`src/rtl/adat_rx_sync_supervisor.sv`:
```
// ADAT receiver supervisor: resets the receiver, qualifies lock and frame mode, gates frame strobes.
// Statistics counters exist only when ADAT_RX_SUPERVISOR_STATS_EN is defined; otherwise the ports read 0.
module adat_rx_sync_supervisor #(
    parameter int unsigned CLK_FREQ            = 100_000_000,
    parameter int unsigned RESET_HOLD_CYC      = 16,
    parameter int unsigned LOCK_FRAMES         = 4,
    parameter int unsigned ACQUIRE_TIMEOUT_CYC = 65536,
    parameter int unsigned STALL_TIMEOUT_CYC   = 4096,
    parameter int unsigned MAX_RETRIES         = 7
) (
    input  logic        i_clk,
    input  logic        i_rst,
    input  logic        i_restart,
    input  logic        i_rx_locked,
    input  logic        i_rx_valid,
    input  logic [3:0]  i_rx_user,
    input  logic [3:0]  i_rx_valid_channels,
    output logic        o_rx_reset,
    output logic        o_valid,
    output logic        o_stream_en,
    output logic        o_smux2,
    output logic [2:0]  o_state,
    output logic [3:0]  o_retries,
    output logic        o_fault,
    output logic [31:0] o_frame_count,
    output logic [15:0] o_unlock_count
);
    typedef enum logic [2:0] {
        RESET_RX = 3'd0,
        ACQUIRE  = 3'd1,
        RUN      = 3'd2,
        FAULT    = 3'd3
    } state_t;

    localparam int unsigned TMR_MAX_A = (RESET_HOLD_CYC > STALL_TIMEOUT_CYC) ? RESET_HOLD_CYC : STALL_TIMEOUT_CYC;
    localparam int unsigned TMR_MAX   = (ACQUIRE_TIMEOUT_CYC > TMR_MAX_A) ? ACQUIRE_TIMEOUT_CYC : TMR_MAX_A;
    // One timer serves the hold, acquire and stall intervals, since only one is live per state.
    localparam int unsigned TMR_W     = (CLK_FREQ > 0) ? $clog2(TMR_MAX + 1) : 32;

    localparam logic [TMR_W-1:0] HOLD_LAST  = TMR_W'(RESET_HOLD_CYC - 1);
    localparam logic [TMR_W-1:0] ACQ_LAST   = TMR_W'(ACQUIRE_TIMEOUT_CYC - 1);
    localparam logic [TMR_W-1:0] STALL_LAST = TMR_W'(STALL_TIMEOUT_CYC - 1);
    localparam logic [TMR_W-1:0] TMR_SAT    = TMR_W'(TMR_MAX);
    localparam logic [3:0]       LOCK_LAST  = 4'(LOCK_FRAMES - 1);
    localparam logic [3:0]       RETRY_LIM  = 4'(MAX_RETRIES);

    state_t           state;
    logic [TMR_W-1:0] timer;
    logic [3:0]       good_cnt;
    logic             mode_ref;

    logic             frame_mode;
    logic             chan_ok;
    logic             qualifies;
    logic [TMR_W-1:0] timer_next;
    logic [3:0]       retries_next;
    logic             unused_user_bits;

    always_comb begin
        frame_mode   = i_rx_user[2];
        chan_ok      = frame_mode ? (i_rx_valid_channels == 4'd4) : (i_rx_valid_channels == 4'd8);
        qualifies    = i_rx_valid && i_rx_locked && chan_ok &&
                       ((good_cnt == '0) || (frame_mode == mode_ref));
        timer_next   = (timer == TMR_SAT) ? timer : timer + 1'b1;
        retries_next = (o_retries == '1) ? o_retries : o_retries + 4'd1;
    end

    assign unused_user_bits = ^{i_rx_user[3], i_rx_user[1:0]};
    assign o_state          = state;

`ifdef ADAT_RX_SUPERVISOR_STATS_EN
    logic [31:0] frame_cnt;
    logic [15:0] unlock_cnt;
    assign o_frame_count  = frame_cnt;
    assign o_unlock_count = unlock_cnt;
`else
    assign o_frame_count  = '0;
    assign o_unlock_count = '0;
`endif

    always_ff @(posedge i_clk or posedge i_rst) begin
        if (i_rst) begin
            state       <= RESET_RX;
            timer       <= '0;
            good_cnt    <= '0;
            mode_ref    <= 1'b0;
            o_rx_reset  <= 1'b1;
            o_valid     <= 1'b0;
            o_stream_en <= 1'b0;
            o_smux2     <= 1'b0;
            o_retries   <= '0;
            o_fault     <= 1'b0;
`ifdef ADAT_RX_SUPERVISOR_STATS_EN
            frame_cnt   <= '0;
            unlock_cnt  <= '0;
`endif
        end else begin
            o_valid <= 1'b0;
            if (i_restart) begin
`ifdef ADAT_RX_SUPERVISOR_STATS_EN
                if (state == RUN && unlock_cnt != '1) unlock_cnt <= unlock_cnt + 16'd1;
`endif
                state       <= RESET_RX;
                timer       <= '0;
                good_cnt    <= '0;
                o_rx_reset  <= 1'b1;
                o_stream_en <= 1'b0;
                o_fault     <= 1'b0;
                o_retries   <= '0;
            end else begin
                unique case (state)
                    RESET_RX: begin
                        if (timer == HOLD_LAST) begin
                            state      <= ACQUIRE;
                            timer      <= '0;
                            good_cnt   <= '0;
                            o_rx_reset <= 1'b0;
                        end else begin
                            timer <= timer_next;
                        end
                    end
                    ACQUIRE: begin
                        if (qualifies && good_cnt == LOCK_LAST) begin
                            state       <= RUN;
                            timer       <= '0;
                            o_stream_en <= 1'b1;
                            o_smux2     <= frame_mode;
                            o_retries   <= '0;
                        end else if (timer == ACQ_LAST) begin
                            timer     <= '0;
                            o_retries <= retries_next;
                            if (o_retries >= RETRY_LIM) begin
                                state   <= FAULT;
                                o_fault <= 1'b1;
                            end else begin
                                state      <= RESET_RX;
                                o_rx_reset <= 1'b1;
                            end
                        end else begin
                            timer <= timer_next;
                            if (qualifies) begin
                                good_cnt <= good_cnt + 4'd1;
                                if (good_cnt == '0) mode_ref <= frame_mode;
                            end else if (i_rx_valid) begin
                                good_cnt <= '0;
                            end
                        end
                    end
                    RUN: begin
                        if (!i_rx_locked || (!i_rx_valid && timer == STALL_LAST)) begin
`ifdef ADAT_RX_SUPERVISOR_STATS_EN
                            if (unlock_cnt != '1) unlock_cnt <= unlock_cnt + 16'd1;
`endif
                            state       <= RESET_RX;
                            timer       <= '0;
                            good_cnt    <= '0;
                            o_rx_reset  <= 1'b1;
                            o_stream_en <= 1'b0;
                        end else if (i_rx_valid && frame_mode != o_smux2) begin
                            // Mode change re-qualifies without disturbing the receiver.
                            state       <= ACQUIRE;
                            timer       <= '0;
                            good_cnt    <= '0;
                            o_stream_en <= 1'b0;
                        end else begin
                            o_valid <= i_rx_valid;
                            timer   <= i_rx_valid ? '0 : timer_next;
`ifdef ADAT_RX_SUPERVISOR_STATS_EN
                            if (i_rx_valid) frame_cnt <= frame_cnt + 32'd1;
`endif
                        end
                    end
                    FAULT: begin
                        o_fault    <= 1'b1;
                        o_rx_reset <= 1'b0;
                    end
                    default: begin
                        state      <= RESET_RX;
                        timer      <= '0;
                        o_rx_reset <= 1'b1;
                    end
                endcase
            end
        end
    end
endmodule

```
`config.mk`:
```
export PLATFORM = ihp-sg13g2
export DESIGN_NAME = adat_rx_sync_supervisor
export DESIGN_NICKNAME = d
export VERILOG_FILES = /design/src/rtl/adat_rx_sync_supervisor.sv
export SDC_FILE = /design/constraint.sdc
export NUM_CORES = 1
export LEC_CHECK = 0
export BUFFER_PORTS_ARGS = -buffer_cell sg13g2_buf_2
export CAP_MARGIN = 10
export CORE_ASPECT_RATIO = 1.1
export CORE_MARGIN = 20
export CORE_UTILIZATION = 58
export DETAILED_ROUTE_END_ITERATION = 16
export GPL_TIMING_DRIVEN = 0
export PLACE_DENSITY = 0.88
export SKIP_LAST_GASP = 1
export SLEW_MARGIN = 40
export SYNTH_ARGS = -nofsm -noshare
export SYNTH_HDL_FRONTEND = slang
export SYNTH_SLANG_ARGS = --single-unit
export TNS_END_PERCENT = 20
```
`constraint.sdc`:
```
create_clock -name i_clk -period 2.2 [get_ports i_clk]
set_input_delay 0 -clock i_clk [delete_from_list [all_inputs] [get_ports i_clk]]
set_output_delay 0 -clock i_clk [all_outputs]
set_load 0.05 [all_outputs]
```
==> results of run 1 <==
-- routing by layer --
layer / up-vias / global-route usage, % / part of all wire (%)
Metal5: - / 0 / 0.33
Metal4: 4 / 0.1256 / 6.2
Metal3: 102 / 12.22 / 44
Metal2: 993 / 20.09 / 49
Metal1: 1151 / - / -
-- where the power goes --
group | internal (mW) | switching, mW
Clock | 0.159 | 0.149
Sequential | 0.822 | 0.00625
Combinational | 0.0438 | 0.147
-- registers in the layout, indices dropped and copies added, names as in the netlist --
| signal | count |
|---|---|
| o_retries | 4 |
| good_cnt | 4 |
| timer | 17 |
| o_stream_en | 1 |
| o_valid | 1 |
| o_fault | 1 |
| o_state | 2 |
| o_smux2 | 1 |
| mode_ref | 1 |
| o_rx_reset | 1 |
-- cells in the final DEF (no fill, tap or decap), drive strengths merged --
master       Yosys  layout
nand2b          13      13
a21o            12      12
xor2             9       9
and4             2       2
nor3            12      12
nand4            8       8
dlygate4sd3      0       1
or3              3       3
nor2            21      21
a21oi           10      10
xnor2            2       2
and3             4       4
a22oi            5       5
nand3b           6       6
tielo            1      49
nor4            12      12
nand2           17      17
nor2b            4       4
or2              4       4
mux2             3       3
or4              3       3
inv             14      21
and2             4       4
nand3           13      13
o21ai           22      22
a221oi           4       4
dfrbpq          33      33
buf             56      95
-- metrics by stage --
step                utilization [%]  area (um2)  hold slack [ns]
global placement              69.79        4652           0.2437
finish                        73.65        4910          0.02105
global route                  73.65        4910         0.006596
detailed placement            70.88        4725           0.2409
CTS                           73.41        4893         0.002076
floorplan                         -        4471           0.1129
-- Yosys cell counts, drive strengths merged (6+ instances only) --
master	n	area, um2
buf	56	426.4
nor2	21	152.4
inv	14	76.20
xor2	9	130.6
nand3b	6	76.20
a21oi	10	96.16
nor3	12	108.9
nor4	12	152.4
nand4	8	87.09
a21o	12	152.4
o21ai	22	199.6
dfrbpq	33	1617
nand2	17	123.4
nand2b	13	123.4
nand3	13	117.9
-- cell families (layout without fill, tap and decap cells) --
family | count (synthesis) | count (layout)
AND/OR/NAND/NOR | 126 | 126
buffers and inverters | 70 | 117
AO/OA/AOI/OAI | 53 | 53
flip-flops | 33 | 33
XOR/XNOR | 11 | 11
multiplexers | 3 | 3
other | 1 | 49
-- final cells by class --
type                    instances  area (um2)
clock inverters                 7       38.10
repair buffers                 31       270.3
fillers                       334        1756
inverters                      14       76.20
plain buffers                  56       426.4
flip-flops and latches         33        1617
clock buffers                   9       130.6
tie cells                      49       355.6
multi-input cells             193        1996
-- how the worst max path moves through the flow --
stage                           start                     to  slack [ns]
6_report         timer[0]$_DFFE_PP0P_  timer[14]$_DFFE_PP0P_        0.24
3_3_place_gp     timer[0]$_DFFE_PP0P_  timer[11]$_DFFE_PP0P_        0.50
3_5_place_dp     timer[0]$_DFFE_PP0P_  timer[14]$_DFFE_PP0P_        0.27
5_1_grt          timer[0]$_DFFE_PP0P_  timer[14]$_DFFE_PP0P_        0.11
4_1_cts          timer[0]$_DFFE_PP0P_  timer[14]$_DFFE_PP0P_        0.26
2_1_floorplan  o_state[0]$_DFFE_PP0P_   mode_ref$_DFFE_PP0P_        0.77
-- repair_timing --
item                                   in CTS  in global routing
endpoints found under the hold margin       0                  1
setup endpoints to repair                   0                  0
hold buffers                                0                  1
-- worst max-delay path: stages (launching register included) --
cell      delay [ns]
dfrbpq_1        0.25
nand4_1         0.41
nor4_2          0.35
a21oi_2         0.13
a22oi_1         0.19
buf_8           0.13
buf_1           0.16
o21ai_1         0.10
a21o_1          0.12
==> impl_metrics.csv, run 1 <==
group,metric,value,unit
clock_tree,cts.sinks,33,
power_and_ir_drop,peakVddDrop,2656,uV
floorplan,nWellTaps,0,
min_path,min_to,"o_valid$_DFF_PP0_",
global_routing,first_global_vias,2094,
logic_synthesis,synth_comb_area_leader,"simple AND/OR/NAND/NOR gates",
min_path,hold_path_class,"in2reg",
placed_design,portBuffers,20,
clock_tree,htreeDepth,3,
job,maxCapViolations,0,
detailed_routing,viasPerCell,5.740,
sta,post-route-min-period,1.957,ns
layout,fin_nets,400,
logic_synthesis,yosysSeqAreaShare,39.22,%
floorplan,num_rows,22,
layout,diodes,0,
floorplan,fp.dieH,128.4,um
outcome,status,"finished clean",
clock_tree,clk_latency,0.22,ns
worst_setup_path,cp-start-kind,"flip-flop",
detailed_routing,vias,2250,
min_path,min_path_cells,3,
detailed_routing,wl_metal4,539,um
global_routing,grt_pass1_wl,13260,um
sta,clock.fmax,511.0,MHz
worst_setup_path,r2r-end,"timer[14]$_DFFE_PP0P_",
logic_synthesis,synth_area_per_cell,13.88,um2
layout,drive_above_1_share,10.20,%
worst_setup_path,crit_path_end_kind,"flip-flop",
clock_tree,cts_resized,0,
logic_synthesis,postSynthCellCount,297,
worst_setup_path,critical_path_class,"reg2reg",
sta,timing.final.crit_share,88.96,%
sta,setup_viol,0,
sta,maxSlewHeadroom,82.82,%
clock_tree,cts_setup_buffers,0,
sta,drv_fanout,0,
detailed_routing,drcViolationCount,0,
global_routing,grt_max_degree,9,
logic_synthesis,synthDistinctLibCells,35,
clock_tree,path_clk_slew,0.04,ns
placed_design,dp_hpwl,6729,um
placed_design,placed_cells,375,
detailed_routing,routedWlPerCell,22.18,um
global_routing,antenna_found_initial,0,
worst_setup_path,cp.required,2.31,ns
worst_setup_path,rr_startpoint,"timer[0]$_DFFE_PP0P_",
detailed_routing,firstDrtPassIters,4,
detailed_routing,wirelength,8696,um
floorplan,start_util,61.84,%
detailed_routing,drtAntennaViolNets,0,
sta,drv_slew,0,
global_routing,overflow,0,
sta,tightest_slew,0.4307,ns
logic_synthesis,synth-compound-area-share,13.60,%
logic_synthesis,synth_ff_type,"dfrbpq_1",
floorplan,floorplan.die_area,0.01546,mm2
logic_synthesis,synth_seq_cells,33,
placed_design,gp_congestion,0.5613,
floorplan,core-area,0.006666,mm2
logic_synthesis,synth_xor_area_share,3.873,%
detailed_routing,wl_metal2,4261,um
worst_setup_path,cp_max_fo,8,
global_routing,grt_usage,7.856,%
power_and_ir_drop,finalPower,1.326,mW
min_path,min_from,"i_rx_valid",
worst_setup_path,r2r_slack,0.24,ns
sta,rsz0062_at_grt,"false",
detailed_routing,drt_iter0_markers,139,
layout,instances_no_fill,392,
sta,worst_slack,0.2430,ns
sta,setup_tns,0,ns
power_and_ir_drop,p_per_area,270.1,mW/mm2
logic_synthesis,netlist_area,0.004122,mm2
clock_tree,root_buffer,"buf_4",
worst_setup_path,r2r_cells,8,
detailed_routing,wl_metal3,3866,um
worst_setup_path,crit_arrival,2.06,ns
power_and_ir_drop,leakage,129.6,nW
floorplan,ioPinCount,73,
clock_tree,cts_tree,"done",
placed_design,pre_cts_ws,0.2729,ns
logic_synthesis,ys_warn_count,1,
logic_synthesis,synth-simple-area-share,29.62,%
layout,syn2layout_area_growth,19.10,%
floorplan,dieWidth,120.4,um
sta,final-hold-violation-count,0,
clock_tree,cts_buffers,9,
clock_tree,cts_buffer_depth,2,
logic_synthesis,synthMuxAreaShare,1.320,%
sta,worst_clock_skew,0.004386,ns
Power figures use the tool's default switching activity.
==> inputs of run 2 (changes only) <==
--- a/config.mk
+++ b/config.mk
@@ -5,7 +5,7 @@
 export SDC_FILE = /design/constraint.sdc
 export NUM_CORES = 1
 export LEC_CHECK = 0
-export BUFFER_PORTS_ARGS = -buffer_cell sg13g2_buf_2
+export BUFFER_PORTS_ARGS = -buffer_cell sg13g2_buf_4
 export CAP_MARGIN = 10
 export CORE_ASPECT_RATIO = 1.1
 export CORE_MARGIN = 20
==> run 2 against run 1 <==
- die area is the same
- critical path depth is the same
- register-to-register slack gained 0.02 ns
- worst hold slack gained 0.020 ns
- clock-buffer cell count is the same
- fmax grew 1.2%
- final area grew 2.5%
- sequential share of layout area shrank 0.82 points
- clock power grew 2%
- sequential power is essentially flat
- global-route usage grew 0.41 points
- via count shrank 3.9%
- critical endpoint unchanged
==> impl_metrics.csv, run 2 (synthesized netlist as in run 1, its figures left out) <==
group,metric,value,unit
outcome,status,"finished clean",
layout,top_regs,"timer: 17 flops, good_cnt: 4 flops, o_retries: 4 flops",
layout,largest_register_ffs,17,
floorplan,ioPinCount,73,
global_routing,antenna_found_initial,0,
worst_setup_path,crit_arrival,2.04,ns
global_routing,grt_usage,8.261,%
worst_setup_path,cp.required,2.31,ns
clock_tree,cts_resized,0,
sta,fin_hold_ws,0.04147,ns
floorplan,fp.dieH,128.4,um
sta,setup_tns,0,ns
sta,maxSlewHeadroom,84.77,%
layout,drive_above_1_share,10.18,%
sta,worst_clock_skew,0.008223,ns
layout,final_core_util,75.53,%
clock_tree,cts_setup_buffers,0,
min_path,min_path_cells,3,
layout,diodes,0,
detailed_routing,viasPerCell,5.504,
sta,drv_slew,0,
power_and_ir_drop,finalPower,1.338,mW
detailed_routing,vias,2163,
min_path,hold_path_class,"in2reg",
clock_tree,cts_buffers,9,
power_and_ir_drop,p_per_area,265.8,mW/mm2
min_path,min_from,"i_restart",
global_routing,overflow,0,
clock_tree,cts_buffer_depth,2,
floorplan,start_util,61.84,%
clock_tree,htreeDepth,3,
global_routing,grt_max_degree,9,
clock_tree,cts.sinks,33,
worst_setup_path,rr_startpoint,"timer[0]$_DFFE_PP0P_",
worst_setup_path,worstSetupStartpoint,"timer[0]$_DFFE_PP0P_",
detailed_routing,drtAntennaViolNets,0,
placed_design,gp_congestion,0.5558,
worst_setup_path,r2r_slack,0.27,ns
layout,syn2layout_area_growth,22.14,%
job,maxCapViolations,0,
global_routing,first_global_vias,2241,
detailed_routing,firstDrtPassIters,4,
placed_design,placed_cells,375,
clock_tree,cts_tree,"done",
sta,post-route-min-period,1.934,ns
global_routing,grt_pass1_wl,13870,um
placed_design,dp_hpwl,6930,um
sta,drv_fanout,0,
min_path,min_to,"o_retries[0]$_DFFE_PP0P_",
detailed_routing,wirelength,8850,um
floorplan,core-area,0.006666,mm2
sta,clock.fmax,517.1,MHz
clock_tree,clk_latency,0.23,ns
sta,tightest_slew,0.3819,ns
layout,largest-register,"timer",
sta,setup_viol,0,
layout,instances_no_fill,393,
worst_setup_path,r2r_cells,8,
detailed_routing,routedWlPerCell,22.52,um
worst_setup_path,r2r-end,"timer[14]$_DFFE_PP0P_",
floorplan,dieWidth,120.4,um
layout,mostFrequentLayoutCell,"buf_1",
sta,rsz0062_at_grt,"false",
layout,final_cell_mix,"buf_1, tielo, dfrbpq_1",
sta,timing.final.crit_share,87.90,%
worst_setup_path,crit_path_end_kind,"flip-flop",
placed_design,portBuffers,20,
sta,final-hold-violation-count,0,
layout,fin_nets,401,
worst_setup_path,cp-start-kind,"flip-flop",
power_and_ir_drop,peakVddDrop,2942,uV
clock_tree,cts_hold_buf,2,
clock_tree,path_clk_slew,0.05,ns
floorplan,num_rows,22,
worst_setup_path,critical_path_class,"reg2reg",
detailed_routing,drt_iter0_markers,131,
floorplan,floorplan.die_area,0.01546,mm2
worst_setup_path,cp_max_fo,8,
power_and_ir_drop,leakage,126.2,nW
clock_tree,root_buffer,"buf_4",
detailed_routing,drcViolationCount,0,
floorplan,nWellTaps,0,
==> run 2: cell types whose count changed in the layout (fill, tap and decap cells not counted), sizes merged <==
| cell | change |
|---|---|
| dlygate4sd3 | +1 |
==> run 2: metrics by stage <==
stage                     instance area [um2]  setup slack [ns]
after floorplan                          4471            0.7742
after detailed placement                 4834            0.3059
after global routing                     5035            0.1062
after CTS                                5035            0.2981
final                                    5035            0.2662
after global placement                   4761            0.5260
==> run 2: layer usage <==
layer	up-vias	wire, um	GRT usage, %
Metal1	1154	-	-
Metal2	944	4512	20.35
Metal3	59	3894	13.47
Metal4	6	404	0.09419
Metal5	-	38	0
==> run 2: area by class of cell <==
cell class / instances / area, um2
Fill cell: 328 / 1631
Clock buffer: 9 / 130.6
Buffer: 56 / 426.4
Tie cell: 49 / 355.6
Sequential cell: 33 / 1617
Multi-Input combinational cell: 193 / 1996
Inverter: 14 / 76.20
Clock inverter: 7 / 38.10
Timing Repair Buffer: 32 / 395.5
==> run 2: worst max-delay path by stage <==
| stage | slack, ns | end | cells past startpoint |
|---|---|---|---|
| 3_5_place_dp | 0.31 | timer[14]$_DFFE_PP0P_ | 8 |
| 5_1_grt | 0.11 | timer[14]$_DFFE_PP0P_ | 8 |
| 3_3_place_gp | 0.53 | good_cnt[2]$_DFFE_PP0P_ | 6 |
| 6_report | 0.27 | timer[14]$_DFFE_PP0P_ | 8 |
| 4_1_cts | 0.30 | timer[14]$_DFFE_PP0P_ | 8 |
| 2_1_floorplan | 0.77 | mode_ref$_DFFE_PP0P_ | 7 |
==> run 2: worst max-delay path, stage by stage (launching register included) <==
cell	delay, ns
dfrbpq_1	0.25
nand4_1	0.37
nor4_2	0.35
a21oi_2	0.14
a22oi_1	0.17
buf_8	0.12
buf_1	0.17
o21ai_1	0.12
a21o_1	0.13
==> run 2: power breakdown <==
part	internal (mW)	switching, mW
clock	0.159	0.154
sequential	0.821	0.00643
combinational	0.0501	0.147
==> inputs of run 3 (changes only) <==
--- a/config.mk
+++ b/config.mk
@@ -9,10 +9,12 @@
 export CAP_MARGIN = 10
 export CORE_ASPECT_RATIO = 1.1
 export CORE_MARGIN = 20
-export CORE_UTILIZATION = 58
+export CORE_UTILIZATION = 59
+export CTS_BUF_LIST = sg13g2_buf_2
 export DETAILED_ROUTE_END_ITERATION = 16
 export GPL_TIMING_DRIVEN = 0
-export PLACE_DENSITY = 0.88
+export PLACE_DENSITY = 0.89
+export SKIP_CTS_REPAIR_TIMING = 1
 export SKIP_LAST_GASP = 1
 export SLEW_MARGIN = 40
 export SYNTH_ARGS = -nofsm -noshare
==> run 3 against run 2 <==
- global-route usage is 0.19 points lower
- via count rose by 1.6%
- core utilization rose by 0.42 points
- clock skew is 0.0039 ns higher
- first-iteration DRC count grew 8.4%
- highest routed layer is now Metal4
- flip-flop and latch count is the same
- total power down 5.9%
- non-clock buffer count grew 1
- sequential share of layout area is 0.21 points higher
- routed wire length decreased by 2.1%
==> impl_metrics.csv, run 3 (synthesized netlist as in run 1, its figures left out) <==
group,metric,value,unit
detailed_routing,drtAntennaViolNets,0,
layout,post-route-cell-area,0.005002,mm2
sta,maxSlewHeadroom,84.24,%
sta,tightest_slew,0.3952,ns
layout,mostFrequentLayoutCell,"buf_1",
layout,area.sequential,0.001617,mm2
layout,multiInputGateArea,0.001996,mm2
global_routing,first_global_vias,2167,
sta,rsz0062_at_grt,"false",
worst_setup_path,cp_max_fo,8,
sta,drv_fanout,0,
global_routing,grt_usage,8.072,%
sta,clock.fmax,526.8,MHz
floorplan,ioPinCount,73,
clock_tree,htreeDepth,3,
power_and_ir_drop,peakVddDrop,2899,uV
layout,top_regs,"timer: 17 flops, good_cnt: 4 flops, o_retries: 4 flops",
sta,drv_slew,0,
layout,fillCellCount,327,
worst_setup_path,cp_slowest_cell,"nand4_1",
job,maxCapViolations,0,
floorplan,nWellTaps,0,
clock_tree,cts_buffer_depth,2,
clock_tree,cts_tree,"done",
global_routing,antenna_found_initial,0,
detailed_routing,routedWlPerCell,21.99,um
floorplan,dieWidth,119.7,um
worst_setup_path,cp.required,2.35,ns
global_routing,grt_pass1_wl,13500,um
layout,fin_nets,402,
detailed_routing,firstDrtPassIters,4,
sta,post-route-min-period,1.898,ns
global_routing,overflow,0,
layout,syn2layout_area_growth,21.35,%
floorplan,fp.dieH,127.7,um
worst_setup_path,crit_arrival,2.05,ns
clock_tree,cts_buffers,9,
floorplan,floorplan.die_area,0.01528,mm2
clock_tree,clk_latency,0.26,ns
placed_design,gp_congestion,0.5408,
sta,timing.final.crit_share,86.28,%
layout,diodes,0,
sta,setup_tns,0,ns
power_and_ir_drop,leakage,119.2,nW
worst_setup_path,cp-start-kind,"flip-flop",
detailed_routing,drcViolationCount,0,
layout,largest_register_ffs,17,
min_path,hold_path_class,"in2reg",
sta,worst_clock_skew,0.01209,ns
placed_design,dp_hpwl,6900,um
power_and_ir_drop,p_per_area,251.8,mW/mm2
sta,setup_viol,0,
layout,drive_above_1_share,10.15,%
worst_setup_path,cpPeakStageDelay,0.38,ns
floorplan,start_util,62.59,%
detailed_routing,drt_iter0_markers,142,
worst_setup_path,crit_path_end_kind,"flip-flop",
sta,final-hold-violation-count,0,
layout,largest-register,"timer",
clock_tree,path_clk_slew,0.06,ns
outcome,status,"finished clean",
layout,final_core_util,75.95,%
detailed_routing,viasPerCell,5.576,
detailed_routing,wirelength,8665,um
placed_design,placed_cell_area,0.004834,mm2
worst_setup_path,critical_path_class,"reg2reg",
worst_setup_path,crit_path_cell_trace,"nand4_1, nor4_2, a21oi_2, a22oi_1, buf_8, buf_1, o21ai_1, a21o_1",
floorplan,num_rows,22,
floorplan,core-area,0.006586,mm2
placed_design,portBuffers,20,
clock_tree,root_buffer,"buf_2",
clock_tree,cts.sinks,33,
detailed_routing,vias,2197,
global_routing,grt_max_degree,9,
layout,final_cell_mix,"buf_1, tielo, dfrbpq_1",
==> run 3: cell types whose count changed in the layout (fill, tap and decap cells not counted) <==
cell / previous run / this run
buf_2: 2 / 11
buf_4: 29 / 20
dlygate4sd3_1: 2 / 3
==> run 3: worst paths after layout <==
check	from	to	slack (ns)	cells after the start
worst max-delay path	timer[0]$_DFFE_PP0P_	timer[1]$_DFFE_PP0P_	0.30	8
worst min-delay path	i_rx_locked	o_valid$_DFF_PP0_	0.07	4
worst max register to register	timer[0]$_DFFE_PP0P_	timer[1]$_DFFE_PP0P_	0.30	8
worst min register to register	o_fault$_DFFE_PP0P_	o_fault$_DFFE_PP0P_	0.30	2
max in group asynchronous	i_rst	timer[2]$_DFFE_PP0P_	1.71	4
min in group asynchronous	i_rst	timer[9]$_DFFE_PP0P_	0.18	3
==> run 3: worst max-delay path: cells and delay by family (launching register included) <==
kind            cells  cell delay, ns
simple gates        2            0.71
compound gates      4            0.55
buf+inv             2            0.29
flops               1            0.25
==> run 3: through the flow <==
step	hold slack (ns)	cells	power (mW)	worst slack, ns
global route	0.05322	394	1.302	0.1081
global placement	0.2208	365	1.018	0.5167
floorplan	0.1129	345	0.9885	0.7742
CTS	-0.05288	391	1.255	0.2853
finish	0.06917	394	1.260	0.3018
detailed placement	0.2230	375	1.024	0.3165
==> run 3: where the power goes <==
group	internal, mW	switching, mW
Sequential	0.817	0.00610
Combinational	0.0511	0.146
Clock	0.0899	0.149
==> run 3: area by class of cell <==
| class | count | share of cell area, % |
|---|---|---|
| Buffer | 56 | 8.524 |
| Clock inverter | 7 | 0.7617 |
| Multi-Input combinational cell | 193 | 39.90 |
| Inverter | 14 | 1.523 |
| Sequential cell | 33 | 32.32 |
| Tie cell | 49 | 7.109 |
| Timing Repair Buffer | 33 | 8.234 |
| Clock buffer | 9 | 1.632 |
==> run 3: routing by layer <==
metal | part of all wire, % | GRT usage (%) | wire [um] | vias to the layer above
Metal3 | 43 | 11.93 | 3700 | 107
Metal5 | 0 | 0 | 0 | -
Metal4 | 5.8 | 0 | 504 | 0
Metal2 | 51 | 21.64 | 4460 | 936
Metal1 | - | - | - | 1154
